This design was run with modified .lib files in place of the original ASAP7 PDK's. Gate delays, capacitances and power were changed (see the excerpt below), so these are not the results of the original ASAP7. The PDK's .lef, .gds and wire RC files are unchanged.

`config.mk`:
```
export PLATFORM = asap7
export DESIGN_NAME = img_port_arbiter
export DESIGN_NICKNAME = d
export VERILOG_FILES = /design/src/rtl/img_port_arbiter.sv
export SDC_FILE = /design/constraint.sdc
export NUM_CORES = 1
export LEC_CHECK = 0
export CORE_MARGIN = 1
export CORE_UTILIZATION = 50
export CORNER = WC
export DETAILED_ROUTE_END_ITERATION = 6
export DONT_BUFFER_PORTS = 1
export PLACE_DENSITY_LB_ADDON = 0.3
export SLEW_MARGIN = 20
export SYNTH_ARGS = -nofsm -noshare
export SYNTH_HDL_FRONTEND = slang
export SYNTH_SLANG_ARGS = --single-unit
export WC_NLDM_LIB_FILES = /design/modified/asap7sc7p5t_AO_RVT_SS_nldm_211120.lib /design/modified/asap7sc7p5t_INVBUF_RVT_SS_nldm_220122.lib /design/modified/asap7sc7p5t_OA_RVT_SS_nldm_211120.lib /design/modified/asap7sc7p5t_SIMPLE_RVT_SS_nldm_211120.lib /design/modified/asap7sc7p5t_SEQ_RVT_SS_nldm_220123.lib
```
`constraint.sdc`:
```
# times in ps, capacitances in fF
create_clock -name clk -period 1243 [get_ports clk]
set_clock_uncertainty 10 [all_clocks]
set_input_delay 62.15 -clock clk [delete_from_list [all_inputs] [get_ports clk]]
set_output_delay 62.15 -clock clk [all_outputs]
set_load 2 [all_outputs]
```
`src/rtl/img_port_arbiter.sv`:
```
// Two-requester read arbiter for the shared image memory.
// Bounded bursts, alternating tie-break, one-cycle read return.
module img_port_arbiter #(
  parameter int ADDR_W    = 16,
  parameter int DATA_W    = 8,
  parameter int MAX_BURST = 16
) (
  input  logic              clk,
  input  logic              rst,
  input  logic              r0_req,
  input  logic [ADDR_W-1:0] r0_addr,
  output logic              r0_gnt,
  output logic              r0_rvalid,
  output logic [DATA_W-1:0] r0_rdata,
  input  logic              r1_req,
  input  logic [ADDR_W-1:0] r1_addr,
  output logic              r1_gnt,
  output logic              r1_rvalid,
  output logic [DATA_W-1:0] r1_rdata,
  output logic              mem_en,
  output logic [ADDR_W-1:0] mem_addr,
  input  logic [DATA_W-1:0] mem_rdata,
  output logic [1:0]        owner,
  output logic              busy
);

  localparam int CW = $clog2(MAX_BURST);
  localparam logic [CW-1:0] LAST = CW'(MAX_BURST - 1);

  typedef enum logic [1:0] {
    IDLE   = 2'b00,
    GRANT0 = 2'b01,
    GRANT1 = 2'b10
  } state_t;

  state_t          r_state;
  state_t          w_next;
  logic            r_last;
  logic [CW-1:0]   r_cnt;
  logic            r_rv0;
  logic            r_rv1;
  logic [DATA_W-1:0] r_rd0;
  logic [DATA_W-1:0] r_rd1;
  logic            w_gnt0;
  logic            w_gnt1;
  logic            w_rv0;
  logic            w_rv1;
  logic            w_wrap;

  // Outputs are gated by rst so nothing leaks while reset is held.
  assign w_gnt0 = rst && (r_state == GRANT0) && r0_req;
  assign w_gnt1 = rst && (r_state == GRANT1) && r1_req;
  assign w_rv0  = rst && r_rv0;
  assign w_rv1  = rst && r_rv1;
  assign w_wrap = (r_cnt == LAST);

  always_comb begin
    w_next = r_state;
    unique case (r_state)
      IDLE: begin
        if (r0_req && r1_req)
          w_next = r_last ? GRANT0 : GRANT1;
        else if (r0_req)
          w_next = GRANT0;
        else if (r1_req)
          w_next = GRANT1;
      end
      GRANT0: begin
        if (!r0_req)
          w_next = r1_req ? GRANT1 : IDLE;
        else if (w_wrap && r1_req)
          w_next = GRANT1;
      end
      GRANT1: begin
        if (!r1_req)
          w_next = r0_req ? GRANT0 : IDLE;
        else if (w_wrap && r0_req)
          w_next = GRANT0;
      end
      default: w_next = IDLE;
    endcase
  end

  always_ff @(posedge clk) begin
    if (!rst) begin
      r_state <= IDLE;
      r_last  <= 1'b1;
      r_cnt   <= '0;
      r_rv0   <= 1'b0;
      r_rv1   <= 1'b0;
      r_rd0   <= '0;
      r_rd1   <= '0;
    end else begin
      r_state <= w_next;
      if (w_next != r_state)
        r_cnt <= '0;
      else if (w_gnt0 || w_gnt1)
        r_cnt <= w_wrap ? '0 : r_cnt + 1'b1;
      if (w_next == GRANT0 && r_state != GRANT0)
        r_last <= 1'b0;
      else if (w_next == GRANT1 && r_state != GRANT1)
        r_last <= 1'b1;
      r_rv0 <= w_gnt0;
      r_rv1 <= w_gnt1;
      if (r_rv0)
        r_rd0 <= mem_rdata;
      if (r_rv1)
        r_rd1 <= mem_rdata;
    end
  end

  assign r0_gnt    = w_gnt0;
  assign r1_gnt    = w_gnt1;
  assign r0_rvalid = w_rv0;
  assign r1_rvalid = w_rv1;
  // Data is steered straight from memory on the return cycle, held after.
  assign r0_rdata  = !rst ? '0 : (w_rv0 ? mem_rdata : r_rd0);
  assign r1_rdata  = !rst ? '0 : (w_rv1 ? mem_rdata : r_rd1);
  assign mem_en    = w_gnt0 || w_gnt1;
  assign mem_addr  = w_gnt0 ? r0_addr : (w_gnt1 ? r1_addr : '0);
  assign owner     = rst ? r_state : 2'b00;
  assign busy      = rst && (r_state != IDLE);

endmodule

```
`asap7_excerpts/config.mk`:
```
# Excerpt of asap7/config.mk
# A value set with ?= is a default, which the design's own settings replace.
export DONT_USE_CELLS          = *x1p*_ASAP7* *xp*_ASAP7*
export DONT_USE_CELLS          += SDF* ICG*
export MIN_ROUTING_LAYER       ?= M2
export MIN_CLK_ROUTING_LAYER   ?= M4
export MAX_ROUTING_LAYER       ?= M7
```
`asap7_excerpts/tech.lef`:
```
# Excerpt of asap7/lef/asap7_tech_1x_201209.lef
LAYER M1
  TYPE ROUTING ;
  DIRECTION VERTICAL ;
  PITCH 0.036 ;
  WIDTH 0.018 ;
END M1
LAYER M2
  TYPE ROUTING ;
  DIRECTION HORIZONTAL ;
  WIDTH 0.018 ;
  PITCH 0.045 0.036 ;
END M2
LAYER M3
  TYPE ROUTING ;
  DIRECTION VERTICAL ;
  PITCH 0.036 ;
  WIDTH 0.018 ;
END M3
LAYER M4
  TYPE ROUTING ;
  DIRECTION HORIZONTAL ;
  PITCH 0.048 ;
  WIDTH 0.024 ;
END M4
LAYER M5
  TYPE ROUTING ;
  DIRECTION VERTICAL ;
  PITCH 0.048 ;
  WIDTH 0.024 ;
END M5
LAYER M6
  TYPE ROUTING ;
  DIRECTION HORIZONTAL ;
  PITCH 0.064 ;
  WIDTH 0.032 ;
END M6
LAYER M7
  TYPE ROUTING ;
  DIRECTION VERTICAL ;
  PITCH 0.064 ;
  WIDTH 0.032 ;
  TYPE ROUTING ;
  DIRECTION VERTICAL ;
END M7
# Excerpt of asap7/lef/asap7sc7p5t_28_R_1x_220121a.lef
SITE asap7sc7p5t
  CLASS CORE ;
  SIZE 0.054 BY 0.270 ;
END asap7sc7p5t
```
`asap7_excerpts/setRC.tcl`:
```
# Excerpt of asap7/setRC.tcl
# kohm/um and fF/um, for estimates until the routed wires are extracted.
set_layer_rc -layer M2 -resistance 4.62311E-02 -capacitance 1.84542E-01
set_layer_rc -layer M3 -resistance 3.63251E-02 -capacitance 1.53955E-01
set_layer_rc -layer M4 -resistance 2.03083E-02 -capacitance 1.89434E-01
set_layer_rc -layer M5 -resistance 1.93005E-02 -capacitance 1.71593E-01
set_layer_rc -layer M6 -resistance 1.18619E-02 -capacitance 1.76146E-01
set_layer_rc -layer M7 -resistance 1.25311E-02 -capacitance 1.47030E-01
set_wire_rc -signal -resistance 3.23151E-02 -capacitance 1.73323E-01
set_wire_rc -clock -resistance 5.13971E-02 -capacitance 1.44549E-01
```
`asap7_excerpts/modified/cells.lib`:
```
/* Modified .lib (not the original ASAP7 values) */
/* An excerpt, not the whole library; the values are the modified ones that the flow read. Cells:
   for some kinds of gate, the type with the most instances after synthesis of the first run. Some
   cells of the worst setup path after synthesis of the first run are included. Some of that path's
   arcs have their delay table, with only the index points near the path's slews and loads. The
   other tables are samples, cut to their first index points. All files have the units and
   conditions of the first. Everything else is left out. */
/* /design/modified/asap7sc7p5t_AO_RVT_SS_nldm_211120.lib (modified) */
library (asap7sc7p5t_AO_RVT_SS_nldm_211120) {
  delay_model : table_lookup;
  capacitive_load_unit (1,ff);
  leakage_power_unit : "1pW";
  time_unit : "1ps";
  voltage_unit : "1V";
  input_threshold_pct_fall : 50;
  input_threshold_pct_rise : 50;
  nom_voltage : 0.63;
  output_threshold_pct_fall : 50;
  output_threshold_pct_rise : 50;
  slew_lower_threshold_pct_fall : 10;
  slew_lower_threshold_pct_rise : 10;
  slew_upper_threshold_pct_fall : 90;
  slew_upper_threshold_pct_rise : 90;
  lu_table_template (delay_template_7x7_x1) {
    variable_1 : input_net_transition;
    variable_2 : total_output_net_capacitance;
  }
  cell (AO22x1_ASAP7_75t_R) {
    area : 0.13122;
    leakage_power () {
      value : 2401.09;
    }
    pin (Y) {
      direction : output;
      function : "(A1 * A2) + (B1 * B2)";
      timing () {
        related_pin : "A1";
        timing_sense : positive_unate;
        timing_type : combinational;
        cell_rise (delay_template_7x7_x1) {
          index_1 ("5, 10");
          index_2 ("0.72, 1.44");
          values ( \
            "33.7328, 40.0157", \
            "35.234, 41.5163" \
          );
        }
      }
    }
    pin (A1) {
      direction : input;
      capacitance : 0.298777;
    }
    pin (A2) {
      direction : input;
      capacitance : 0.327384;
    }
    pin (B1) {
      direction : input;
      capacitance : 0.318037;
    }
    pin (B2) {
      direction : input;
      capacitance : 0.340028;
    }
  }
}
/* /design/modified/asap7sc7p5t_INVBUF_RVT_SS_nldm_220122.lib (modified) */
library (asap7sc7p5t_INVBUF_RVT_SS_nldm_211120) {
  lu_table_template (delay_template_7x7_x1) {
    variable_1 : input_net_transition;
    variable_2 : total_output_net_capacitance;
  }
  power_lut_template (power_template_7x7_x1) {
    variable_1 : input_transition_time;
    variable_2 : total_output_net_capacitance;
  }
  cell (BUFx2_ASAP7_75t_R) {
    area : 0.0729;
    leakage_power () {
      value : 2621.4;
    }
    pin (Y) {
      direction : output;
      function : "A";
      internal_power () {
        related_pin : "A";
        rise_power (power_template_7x7_x1) {
          index_1 ("5, 10");
          index_2 ("1.44, 2.88");
          values ( \
            "0.0835297, 0.0873343", \
            "0.082375, 0.0860521" \
          );
        }
      }
    }
    pin (A) {
      direction : input;
      capacitance : 0.349485;
    }
  }
  cell (BUFx3_ASAP7_75t_R) {
    area : 0.08748;
    pin (Y) {
      direction : output;
      function : "A";
      timing () {
        related_pin : "A";
        timing_sense : positive_unate;
        timing_type : combinational;
        cell_rise (delay_template_7x7_x1) {
          index_1 ("10, 20");
          index_2 ("2.88, 5.76");
          values ( \
            "31.4867, 39.2634", \
            "35.8174, 43.5834" \
          );
        }
      }
    }
    pin (A) {
      direction : input;
      capacitance : 0.405518;
    }
  }
  cell (INVx1_ASAP7_75t_R) {
    area : 0.04374;
    leakage_power () {
      value : 1081.95;
    }
    pin (Y) {
      direction : output;
      function : "!A";
    }
    pin (A) {
      direction : input;
      capacitance : 0.555615;
    }
  }
  cell (INVx3_ASAP7_75t_R) {
    area : 0.0729;
    pin (Y) {
      direction : output;
      function : "!A";
      timing () {
        related_pin : "A";
        timing_sense : negative_unate;
        timing_type : combinational;
        cell_rise (delay_template_7x7_x1) {
          index_1 ("10, 20, 40");
          index_2 ("1.44, 2.88, 5.76");
          values ( \
            "9.24336, 12.284, 18.3214", \
            "12.1465, 15.8388, 21.7455", \
            "16.0071, 21.1388, 28.8645" \
          );
        }
      }
    }
    pin (A) {
      direction : input;
      capacitance : 1.57648;
    }
  }
}
/* /design/modified/asap7sc7p5t_OA_RVT_SS_nldm_211120.lib (modified) */
library (asap7sc7p5t_OA_RVT_SS_nldm_211120) {
  lu_table_template (delay_template_7x7_x1) {
    variable_1 : input_net_transition;
    variable_2 : total_output_net_capacitance;
  }
  power_lut_template (power_template_7x7_x1) {
    variable_1 : input_transition_time;
    variable_2 : total_output_net_capacitance;
  }
  cell (OA211x2_ASAP7_75t_R) {
    area : 0.11664;
    leakage_power () {
      value : 2514.09;
    }
    pin (Y) {
      direction : output;
      function : "(A1 * B * C) + (A2 * B * C)";
      internal_power () {
        related_pin : "C";
        when : "(!A1 * A2 * B)";
        rise_power (power_template_7x7_x1) {
          index_1 ("5, 10");
          index_2 ("1.44, 2.88");
          values ( \
            "0.103827, 0.106548", \
            "0.103339, 0.106068" \
          );
        }
      }
    }
    pin (A1) {
      direction : input;
      capacitance : 0.339388;
    }
    pin (A2) {
      direction : input;
      capacitance : 0.361052;
    }
    pin (B) {
      direction : input;
      capacitance : 0.273706;
    }
    pin (C) {
      direction : input;
      capacitance : 0.281367;
    }
  }
  cell (OA21x2_ASAP7_75t_R) {
    area : 0.10206;
    pin (Y) {
      direction : output;
      function : "(A1 * B) + (A2 * B)";
      timing () {
        related_pin : "A2";
        timing_sense : positive_unate;
        timing_type : combinational;
        cell_rise (delay_template_7x7_x1) {
          index_1 ("20, 40, 80");
          index_2 ("1.44, 2.88");
          values ( \
            "32.0147, 37.3583", \
            "37.8922, 43.2127", \
            "46.9748, 52.3905" \
          );
        }
      }
    }
    pin (A1) {
      direction : input;
      capacitance : 0.384754;
    }
    pin (A2) {
      direction : input;
      capacitance : 0.407193;
    }
    pin (B) {
      direction : input;
      capacitance : 0.398706;
    }
  }
}
/* /design/modified/asap7sc7p5t_SIMPLE_RVT_SS_nldm_211120.lib (modified) */
library (asap7sc7p5t_SIMPLE_RVT_SS_nldm_211120) {
  lu_table_template (delay_template_7x7_x1) {
    variable_1 : input_net_transition;
    variable_2 : total_output_net_capacitance;
  }
  cell (AND2x2_ASAP7_75t_R) {
    area : 0.08748;
    leakage_power () {
      value : 3794.21;
    }
    pin (Y) {
      direction : output;
      function : "(A * B)";
    }
    pin (A) {
      direction : input;
      capacitance : 0.443021;
    }
    pin (B) {
      direction : input;
      capacitance : 0.485484;
    }
  }
  cell (AND4x1_ASAP7_75t_R) {
    area : 0.10206;
    pin (Y) {
      direction : output;
      function : "(A * B * C * D)";
      timing () {
        related_pin : "B";
        timing_sense : positive_unate;
        timing_type : combinational;
        cell_rise (delay_template_7x7_x1) {
          index_1 ("20, 40");
          index_2 ("0.72, 1.44, 2.88");
          values ( \
            "61.0523, 70.0865, 85.1204", \
            "67.6154, 76.4416, 91.4475" \
          );
        }
      }
    }
    pin (A) {
      direction : input;
      capacitance : 0.54753;
    }
    pin (B) {
      direction : input;
      capacitance : 0.505832;
    }
    pin (C) {
      direction : input;
      capacitance : 0.502236;
    }
    pin (D) {
      direction : input;
      capacitance : 0.521216;
    }
  }
  cell (NAND2x1_ASAP7_75t_R) {
    area : 0.08748;
    leakage_power () {
      value : 1448.26;
    }
    pin (Y) {
      direction : output;
      function : "(!A) + (!B)";
      timing () {
        related_pin : "A";
        timing_sense : negative_unate;
        timing_type : combinational;
        cell_rise (delay_template_7x7_x1) {
          index_1 ("5, 10");
          index_2 ("0.72, 1.44");
          values ( \
            "20.2289, 26.6432", \
            "22.4509, 28.9203" \
          );
        }
      }
    }
    pin (A) {
      direction : input;
      capacitance : 0.712172;
    }
    pin (B) {
      direction : input;
      capacitance : 0.711822;
    }
  }
  cell (NOR2x1_ASAP7_75t_R) {
    area : 0.08748;
    leakage_power () {
      value : 1636.56;
    }
    pin (Y) {
      direction : output;
      function : "(!A * !B)";
      timing () {
        related_pin : "A";
        timing_sense : negative_unate;
        timing_type : combinational;
        cell_rise (delay_template_7x7_x1) {
          index_1 ("5, 10, 20");
          index_2 ("0.72, 1.44, 2.88");
          values ( \
            "23.0088, 30.6814, 45.8593", \
            "25.7017, 33.4313, 48.6715", \
            "30.3636, 38.151, 53.4839" \
          );
        }
      }
    }
    pin (A) {
      direction : input;
      capacitance : 0.968411;
    }
    pin (B) {
      direction : input;
      capacitance : 0.984324;
    }
  }
  cell (OR2x2_ASAP7_75t_R) {
    area : 0.08748;
    leakage_power () {
      value : 2324.83;
    }
    pin (Y) {
      direction : output;
      function : "(A) + (B)";
      timing () {
        related_pin : "B";
        timing_sense : positive_unate;
        timing_type : combinational;
        cell_rise (delay_template_7x7_x1) {
          index_1 ("10, 20, 40");
          index_2 ("1.44, 2.88");
          values ( \
            "35.7723, 42.7081", \
            "40.4715, 47.4651", \
            "49.5697, 56.5375" \
          );
        }
      }
    }
    pin (A) {
      direction : input;
      capacitance : 0.406809;
    }
    pin (B) {
      direction : input;
      capacitance : 0.418666;
    }
  }
  cell (XNOR2x2_ASAP7_75t_R) {
    area : 0.16038;
    leakage_power () {
      value : 4755.94;
    }
    pin (Y) {
      direction : output;
      function : "(A * B) + (!A * !B)";
      timing () {
        related_pin : "A";
        timing_sense : positive_unate;
        timing_type : combinational;
        when : "B";
        cell_rise (delay_template_7x7_x1) {
          index_1 ("5, 10, 20");
          index_2 ("1.44, 2.88, 5.76");
          values ( \
            "47.0498, 55.7329, 70.7357", \
            "49.0024, 57.6885, 72.6928", \
            "52.8508, 61.521, 76.53" \
          );
        }
      }
    }
    pin (A) {
      direction : input;
      capacitance : 0.604468;
    }
    pin (B) {
      direction : input;
      capacitance : 0.57539;
    }
  }
}
/* /design/modified/asap7sc7p5t_SEQ_RVT_SS_nldm_220123.lib (modified) */
library (asap7sc7p5t_SEQ_RVT_SS_nldm_220123) {
  lu_table_template (delay_template_7x7) {
    variable_1 : input_net_transition;
    variable_2 : total_output_net_capacitance;
  }
  power_lut_template (passive_power_template_7x1) {
    variable_1 : input_transition_time;
  }
  cell (DFFHQNx1_ASAP7_75t_R) {
    area : 0.2916;
    leakage_power () {
      value : 7429.85;
    }
    pin (QN) {
      direction : output;
      function : "IQN";
      timing () {
        related_pin : "CLK";
        timing_sense : non_unate;
        timing_type : rising_edge;
        cell_fall (delay_template_7x7) {
          index_1 ("5, 10, 20");
          index_2 ("0.72, 1.44");
          values ( \
            "101.347, 113.56", \
            "104.012, 116.218", \
            "109.331, 121.538" \
          );
        }
      }
    }
    pin (CLK) {
      direction : input;
      capacitance : 0.303714;
      internal_power () {
        when : "(!D * !QN)";
        fall_power (passive_power_template_7x1) {
          index_1 ("5, 10, 20");
          values ( \
            "0.419711, 0.417755, 0.413945" \
          );
        }
      }
    }
    pin (D) {
      direction : input;
      capacitance : 0.356814;
    }
    ff (IQN,IQNN) {
      clocked_on : "CLK";
      next_state : "!D";
    }
  }
}
```
(results with the modified .lib)
== Yosys cells after proc, flatten, opt, wreduce, memory -nomap -nowiden ==
Index checks and enable logic that the tools add are counted.

* $add $sub $neg: 1
* Equality and inequality tests: 8
* Mux-type cells: 21
* Bitwise logic cells: 1
* Reductions and logical operators: 17

{| class="wikitable"
|+ Operators with widths
! operator !! count
|-
| 16-bit 2-to-1 mux || 2
|-
| 8-bit 2-to-1 mux || 4
|-
| 2-bit 2-to-1 mux || 10
|-
| 1-bit logical AND || 12
|-
| 2-bit case mux with 3 select lines || 1
|-
| 4-bit by 1-bit adder with 4-bit output, second input constant || 1
|-
| 2-bit by 1-bit == test with 1-bit output, second input constant || 2
|-
| 2-bit == test, second input constant || 2
|-
| 4-bit == test, second input constant || 1
|-
| 4-bit 2-to-1 mux || 1
|-
| 2-bit nonzero test || 2
|-
| 1-bit 2-to-1 mux || 3
|-
| 2-bit zero test || 1
|-
| 2-bit by 1-bit != test with 1-bit output, second input constant || 1
|-
| 2-bit != test || 1
|-
| 2-bit != test, second input constant || 1
|-
| 2-bit OR reduction || 1
|-
| 1-bit logical OR || 1
|-
| 1-bit NOT || 1
|}

* Bits in registers: 25
* Input bits: 44
* Output and inout port bits: 40
* Logic and storage cells: 55

== Depth between registers and ports, before layout ==
Gate-level depths: netlist of the first run.

* Depth after elaboration: 9
* Depth in mapped cells: 8
* Gate-level depth less buffers: 5

== Worst setup path after synthesis of the first run ==
OpenSTA, ideal clock, no wires.

* Kind: register to register
* From: reg r_state[1]
* To: reg r_cnt[1]
* Library setup time: 39.8 ps
* Data arrival time: 413.1 ps
* Required time: 1193.2 ps
* Setup slack: 780.1 ps
* Cell stages (with the launch flop): 9
* Buffers on the path: 3
* Period minus slack after synthesis: 462.9 ps
* Cell sequence: DFFHQNx1 BUFx3 INVx3 AND4x1 OR2x2 BUFx3 AND3x1 OA21x2 BUFx6f

* Elaborated cells between the ends (all ways): 18
* Those cells by class: eq/ne (3); mux (8); reduce/logical (7)

{| class="wikitable"
|+ RTL lines
! element !! RTL line !! text
|-
| start: declaration || 36 || <nowiki>state_t r_state;</nowiki>
|-
| start signal: assignment || 94 || <nowiki>r_state <= w_next;</nowiki>
|-
| 2-bit by 1-bit == test with 1-bit output / 2-bit == test (equally long branches) || 51, 52 ||
|-
| 1-bit logical AND, on equally long branches (2 in series) || 51, 52 ||
|-
| 1-bit logical OR * || - ||
|-
| named net mem_en || 20 || <nowiki>output logic mem_en,</nowiki>
|-
| end signal: assignment || 98 || <nowiki>r_cnt <= w_wrap ? '0 : r_cnt + 1'b1;</nowiki>
|-
| end: declaration || 39 || <nowiki>logic [CW-1:0] r_cnt;</nowiki>
|}

The timed path passes the listed nets; every way through them passes the cells marked *.
A chain may end at the register's enable or synchronous reset.

== Worst setup path in the final report of the first run ==
* From: reg r_state[1]
* To: out mem_en

* Longest elaborated chain between the ends: 4
* Elaborated cells between the ends (all ways): 7
* Those cells by class: eq/ne (2); reduce/logical (5)

{| class="wikitable"
|+ RTL lines
! element !! RTL line !! text
|-
| 2-bit by 1-bit == test with 1-bit output || 51 || <nowiki>assign w_gnt0 = rst && (r_state == GRANT0) && r0_req;</nowiki>
|-
| 1-bit logical AND (2 in series) || 51 ||
|-
| named net r0_gnt || 12 || <nowiki>output logic r0_gnt,</nowiki>
|-
| 1-bit logical OR || 119 || <nowiki>assign mem_en = w_gnt0 || w_gnt1;</nowiki>
|-
| end: declaration || 20 ||
|}

The timed path passes the listed nets, and every way through them passes these cells.

== Cells and area after synthesis of the first run, for the excerpt's cell types ==
{| class="wikitable"
|+ Instances and area
! cell !! count !! total area (um2)
|-
| BUFx2 || 49 || 3.572
|-
| OA211x2 || 36 || 4.199
|-
| DFFHQNx1 || 25 || 7.290
|-
| NAND2x1 || 19 || 1.662
|-
| AO22x1 || 16 || 2.100
|-
| INVx1 || 8 || 0.350
|-
| AND2x2 || 7 || 0.612
|-
| OA21x2 || 5 || 0.510
|-
| AND4x1 || 4 || 0.408
|-
| BUFx3 || 4 || 0.350
|-
| XNOR2x2 || 2 || 0.321
|-
| NOR2x1 || 2 || 0.175
|-
| OR2x2 || 2 || 0.175
|-
| INVx3 || 1 || 0.073
|-
| other types (13) || 19 || 2.522
|-
| total || 199 || 24.319
|}

== Slew, load and delay along the worst setup path after synthesis of the first run ==
OpenSTA, ideal clock, no wires.

* Kind: register to register
* Launch clock arrival: 0.0 ps

{| class="wikitable"
|+ Arc by arc
! cell !! pins !! edges !! input transition (ps) !! fanout !! load capacitance (fF) !! arc delay (ps)
|-
| DFFHQNx1 || CLK to QN || rise to fall || 0.0 || 1 || 0.41 || 93.3
|-
| BUFx3 || A to Y || fall to fall || 38.9 || 10 || 6.45 || 54.4
|-
| INVx3 || A to Y || fall to rise || 33.5 || 5 || 2.76 || 19.0
|-
| AND4x1 || B to Y || rise to rise || 21.9 || 2 || 0.82 || 63.0
|-
| OR2x2 || B to Y || rise to rise || 33.7 || 1 || 0.41 || 41.7
|-
| BUFx3 || A to Y || rise to rise || 14.2 || 4 || 4.20 || 36.9
|-
| AND3x1 || C to Y || rise to rise || 30.5 || 1 || 0.41 || 50.5
|-
| OA21x2 || A2 to Y || rise to rise || 22.7 || 1 || 0.77 || 30.3
|-
| BUFx6f || A to Y || rise to rise || 14.3 || 1 || 0.36 || 24.0
|}

* Data arrival time: 413.1 ps
* Required time: 1193.2 ps
* Setup slack: 780.1 ps

(results with the modified .lib)
==> flow_metrics.py, run 1 <==
metrics = {
    "yosys": {
        "synthesis.area_um2": 24.3,
        "synthTopCellsByCount": "49 x BUFx2, 36 x OA211x2, 25 x DFFHQNx1, 19 x NAND2x1, 16 x AO22x1",
        "seq_area_frac_synth": 0.300,
        "synth.area.top_cells": "DFFHQNx1 30%, OA211x2 17%, BUFx2 15%",
        "yosysUniqueCellTypes": 27,
        "syn_nets": 243,
        "yosysMostFrequentCell": "BUFx2",
        "yosysTopAreaCell": "DFFHQNx1",
        "synth_ff_type": "DFFHQNx1",
        "synth.top_cell.area_share": 0.300,
        "yosys_warnings": 1,
        "syn_area_per_cell_um2": 0.122,
        "synth_cells": 199,
        "synth-seq-cells": 25,
        "ys_async_sr_fraction": 0,
    },
    "power": {
        "power.density_nw_per_um2": 1290,
        "vdd_ir_drop_max_mv": 0.313,
        "power_leakage_nw": 491,
    },
    "min_path": {
        "min_path_type": "in2reg",
    },
    "clock_tree": {
        "clk_path_buf_depth": 2,
        "postCtsSetupBuffers": 0,
        "h-tree-depth": 1,
        "clk_pin_slew_ps": 61,
        "cts_buffers": 3,
        "insertion_delay_ps": 81,
        "cts_tree": "done",
        "clock-root-buffer": "BUFx2",
        "clock_sinks": 25,
    },
    "worst_setup_path": {
        "r2r_start": "r_state[1]",
        "crit_path_top_delay_cell": "DFFHQNx1",
        "path_max_fanout": 20,
        "crit_type": "reg2out",
        "cp.depth": 2,
        "rr_endpoint": "r_cnt[0]",
        "crit_buf_inv": 0,
        "timing.critical_path.slowest_cell_delay_ps": 204,
        "crit_path_start": "r_state[1]",
        "reg2reg_depth": 4,
        "cp-endpoint": "mem_en",
        "crit_arrival_ps": 599,
        "cp.required_ps": 1171,
        "cp_top_family": "simple AND/OR/NAND/NOR gates",
        "endpoint_kind": "output pin",
        "worst_setup_path_start_kind": "flip-flop",
        "cp_cell_sequence": "AND4x1 -> OR2x2",
        "rrSetupSlack_ps": 579,
    },
    "sta": {
        "slew_violations": 0,
        "hold_viol": 0,
        "fin_crit_ps": 671,
        "worstMarginPinSlew_ps": 236,
        "final.setup.tns_ps": 0,
        "relSlewSlack": 0.261,
        "rsz0062_at_grt": "no",
        "period_share": 0.540,
        "fmax_mhz": 1490,
        "setup_viol": 0,
    },
    "floorplan": {
        "rows": 25,
        "ioPinCount": 84,
        "die_x_um": 8.97,
        "core_area_um2": 46.7,
        "initial_utilization": 0.521,
        "die-area_um2": 80.5,
        "fp.dieH_um": 8.97,
    },
    "grt": {
        "grt_pass1_wl_um": 748,
        "grt_max_degree": 26,
        "globalRouteOverflowTotal": 0,
        "track_usage": 0.0729,
        "grt_pass1_vias": 1650,
    },
    "route": {
        "antenna_left": 0,
        "wl_m2_um": 149,
        "routed-wl-m3_um": 227,
        "via_per_inst": 7.47,
        "vias": 1718,
        "dr.pass1.iters": 3,
        "wl_per_cell_um": 2.14,
        "drt_iter0_markers": 26,
        "post-route-drc-count": 0,
        "routed_wl_um": 492,
        "wl_m4_um": 60,
    },
    "cells_and_area": {
        "syn_to_final_growth_pct": -0.178,
        "nets": 225,
        "fin_util": 0.520,
        "antennaDiodeCount": 0,
        "drive_above_1_share": 0.528,
    },
    "flow_run": {
        "maxCapViolations": 0,
    },
    "placed_design": {
        "io_buffers": 0,
        "dp_hpwl_um": 344,
        "gp_congestion": 0.598,
    },
    "status": {
        "status": "finished clean",
    },
}
-- timing repair --
action	CTS	global route
resized for setup	0	0
hold buffers	31	0
setup endpoints to repair	0	0
hold endpoints to repair	21	0
-- worst min path at each step --
stage | slack [ps] | depth (start not counted) | start | endpoint
global route | 2 | 3 | r0_req | r_state[1]
finish | 3 | 3 | r0_req | r_state[1]
floorplan | 100 | 3 | r0_req | r_state[1]
CTS | 0.6 | 3 | r0_req | r_state[1]
global placement | 50 | 1 | rst | r_state[0]
detailed placement | 50 | 1 | rst | r_state[0]
-- where the power goes --
part	leakage, nW	switching [W]	internal, W
registers	153	0.000000521	0.0000182
logic	331	0.00000306	0.00000276
clock network	6.10	0.00000472	0.00000153
total	491	0.00000830	0.0000225
-- placed cells by master, fill, tap and decap left out, drive strengths merged --
cell type / synthesis / final
AND4: 4 / 4
AOI22: 1 / 1
NAND2: 19 / 19
OR5: 1 / 1
AOI211: 1 / 1
NOR3: 1 / 1
XNOR2: 3 / 3
AO31: 1 / 1
OAI21: 1 / 1
OR2: 2 / 2
OA211: 36 / 36
INV: 10 / 11
AND2: 7 / 7
AO22: 16 / 16
OA21: 5 / 5
AND3: 3 / 3
AOI21: 1 / 1
AO21: 3 / 3
OR4: 1 / 1
DFFHQN: 25 / 25
BUF: 56 / 36
NOR2: 2 / 2
-- area by class of cell --
class	instances	area, um^2
fillers	242	22.4
multi-input cells	108	12.2
flip-flops and latches	25	7.29
repair buffers	33	2.55
well taps	50	1.46
inverters	10	0.481
clock buffers	3	0.219
clock inverters	1	0.0875
-- flip-flops by register name, summed over array words and instances, names as in the netlist --
name / flops
r_cnt: 4
r_last: 1
r_rd0: 8
r_rd1: 8
r_rv0: 1
r_rv1: 1
r_state: 2
-- metal layers --
metal  up-vias  global-route usage  share of wire
M6           0                   0              0
M4          77              0.0388           0.12
M3         155               0.144           0.46
M5           0              0.0335           0.11
M1         627                   -              -
M2         859               0.141           0.30
M7           -                   0              0
-- per-stage QoR --
step	std cells	hold WS, ps	area [um^2]	setup slack [ps]	total power [W]
3_5_place_dp	195	50.4	21.7	592	0.0000247
4_1_cts	230	0.643	24.3	578	0.0000315
6_report	230	2.92	24.3	572	0.0000313
2_1_floorplan	199	100	24.3	780	0.0000256
5_1_grt	230	1.52	24.3	555	0.0000322
3_3_place_gp	195	50.0	21.7	613	0.0000246
-- tightest hold or removal path, stage by stage --
cell      delay, ps
BUFx2            30
OA21x2           28
AOI211x1         14
-- cell families (layout without fill, tap and decap cells) --
logic type      count (synthesis)  in the layout  synth area share
buf+inv                        66             47             0.199
simple gates                   40             40             0.158
flops                          25             25             0.300
xor+xnor                        3              3            0.0204
compound gates                 65             65             0.323
Power figures use the tool's default switching activity.
==> run 2, diff against run 1 <==
Clock period 1243 ps to 690 ps, I/O delays scaled along.
(results with the modified .lib)
==> flow_metrics.py, run 2 (synthesized netlist as in run 1, its figures left out) <==
metrics = {
    "cells_and_area": {
        "fin_util": 0.541,
        "final_common_cell": "BUFx2",
        "postLayoutCellArea_um2": 25.2,
        "antennaDiodeCount": 0,
        "drive_above_1_share": 0.555,
        "layout_common_cells": "43 x BUFx2, 36 x OA211x2, 25 x DFFHQNx1",
        "biggestRegsByFlops": "r_rd0 (8), r_rd1 (8), r_cnt (4)",
        "nets": 236,
        "syn_to_final_growth_pct": 3.72,
        "fillCellCount": 248,
    },
    "sta": {
        "hold_viol": 0,
        "relSlewSlack": 0.422,
        "slew_violations": 0,
        "period_share": 0.815,
        "setup_viol": 0,
        "final.setup.tns_ps": 0,
        "worstMarginPinSlew_ps": 185,
        "fmax_mhz": 1780,
        "fin_ws_ps": 127,
        "rsz0062_at_grt": "no",
        "fin_crit_ps": 563,
    },
    "placed_design": {
        "gp_congestion": 0.599,
        "postPlaceCellArea_um2": 22.0,
        "dp_hpwl_um": 344,
        "place_ws_ps": 134,
        "io_buffers": 0,
    },
    "route": {
        "routed_wl_um": 502,
        "post-route-drc-count": 0,
        "via_per_inst": 7.33,
        "drt_iter0_markers": 44,
        "dr.pass1.iters": 4,
        "vias": 1767,
        "wl_per_cell_um": 2.08,
        "antenna_left": 0,
    },
    "grt": {
        "m4_usage": 0.0373,
        "grt_pass1_vias": 1727,
        "track_usage": 0.0746,
        "use_m3": 0.149,
        "grt_max_degree": 26,
        "grt.busiest_layer": "M3",
        "grt_pass1_wl_um": 769,
        "globalRouteOverflowTotal": 0,
        "m2_usage": 0.141,
    },
    "worst_setup_path": {
        "crit_path_start": "r_state[1]",
        "worst_setup_path_start_kind": "flip-flop",
        "crit_arrival_ps": 611,
        "cp.required_ps": 738,
        "r2r_start": "r_state[1]",
        "endpoint_kind": "flip-flop",
        "path_max_fanout": 20,
        "crit_type": "reg2reg",
    },
    "clock_tree": {
        "cts_tree": "done",
        "clk_pin_slew_ps": 61,
        "insertion_delay_ps": 78,
        "cts_hold_buffers": 40,
        "h-tree-depth": 1,
        "clock-root-buffer": "BUFx2",
        "postCtsSetupBuffers": 0,
        "cts_buffers": 3,
        "clock_sinks": 25,
        "cts_resized": 0,
        "clk_path_buf_depth": 2,
    },
    "status": {
        "status": "finished clean",
    },
    "power": {
        "power_leakage_nw": 519,
        "power.density_nw_per_um2": 2250,
        "p_total_w": 0.0000567,
        "vdd_ir_drop_max_mv": 0.562,
    },
    "flow_run": {
        "maxCapViolations": 0,
    },
    "floorplan": {
        "ioPinCount": 84,
        "die-area_um2": 80.5,
        "core_area_um2": 46.7,
        "fp.dieH_um": 8.97,
        "rows": 25,
        "die_x_um": 8.97,
        "initial_utilization": 0.521,
    },
    "min_path": {
        "min_path_type": "in2reg",
        "worstHoldStart": "rst",
    },
}
run 2: cell count changes in the layout (fill, tap and decap cells not counted):
| cell | before | now |
|---|---|---|
| BUFx2 | 34 | 43 |
| BUFx6f | 2 | 4 |
run 2: final cells by class:
cell class                      instances  area (um^2)  area share
Tap cell                               50         1.46      0.0578
Clock buffer                            3        0.219     0.00867
Clock inverter                          1       0.0875     0.00347
Inverter                               10        0.481      0.0191
Multi-Input combinational cell        108         12.2       0.483
Sequential cell                        25         7.29       0.289
Timing Repair Buffer                   44         3.50       0.139
run 2: path summary, 6_finish.rpt:
kind	cells past startpoint	to	slack, ps
min reg2reg	2	r_last	130
min	3	r_last	7
max	5	r_cnt[0]	127
max reg2reg	5	r_cnt[0]	127
run 2: routing by layer:
layer,vias up,wire [um]
M1,649,-
M2,907,152
M3,137,230
M4,74,57
M5,0,61
M6,0,0
M7,-,0
run 2: critical path, stage by stage, from the launching register on:
cell      delay (ps)
DFFHQNx1         205
AND4x1           103
BUFx6f            48
OR2x2             65
XNOR2x1           57
AND2x2            54
run 2: through the flow:
stage	hold slack (ps)	cells
final	6.71	241
after global routing	3.32	241
after CTS	2.60	241
after detailed placement	22.4	197
after global placement	22.5	197
after floorplan	72.5	199
run 2: power by group:
group / leakage, nW / internal [W] / switching (W) / total, W
Combinational: 360 / 0.00000537 / 0.00000579 / 0.0000115
Clock: 6.10 / 0.00000276 / 0.00000855 / 0.0000113
Sequential: 153 / 0.0000328 / 0.000000940 / 0.0000339
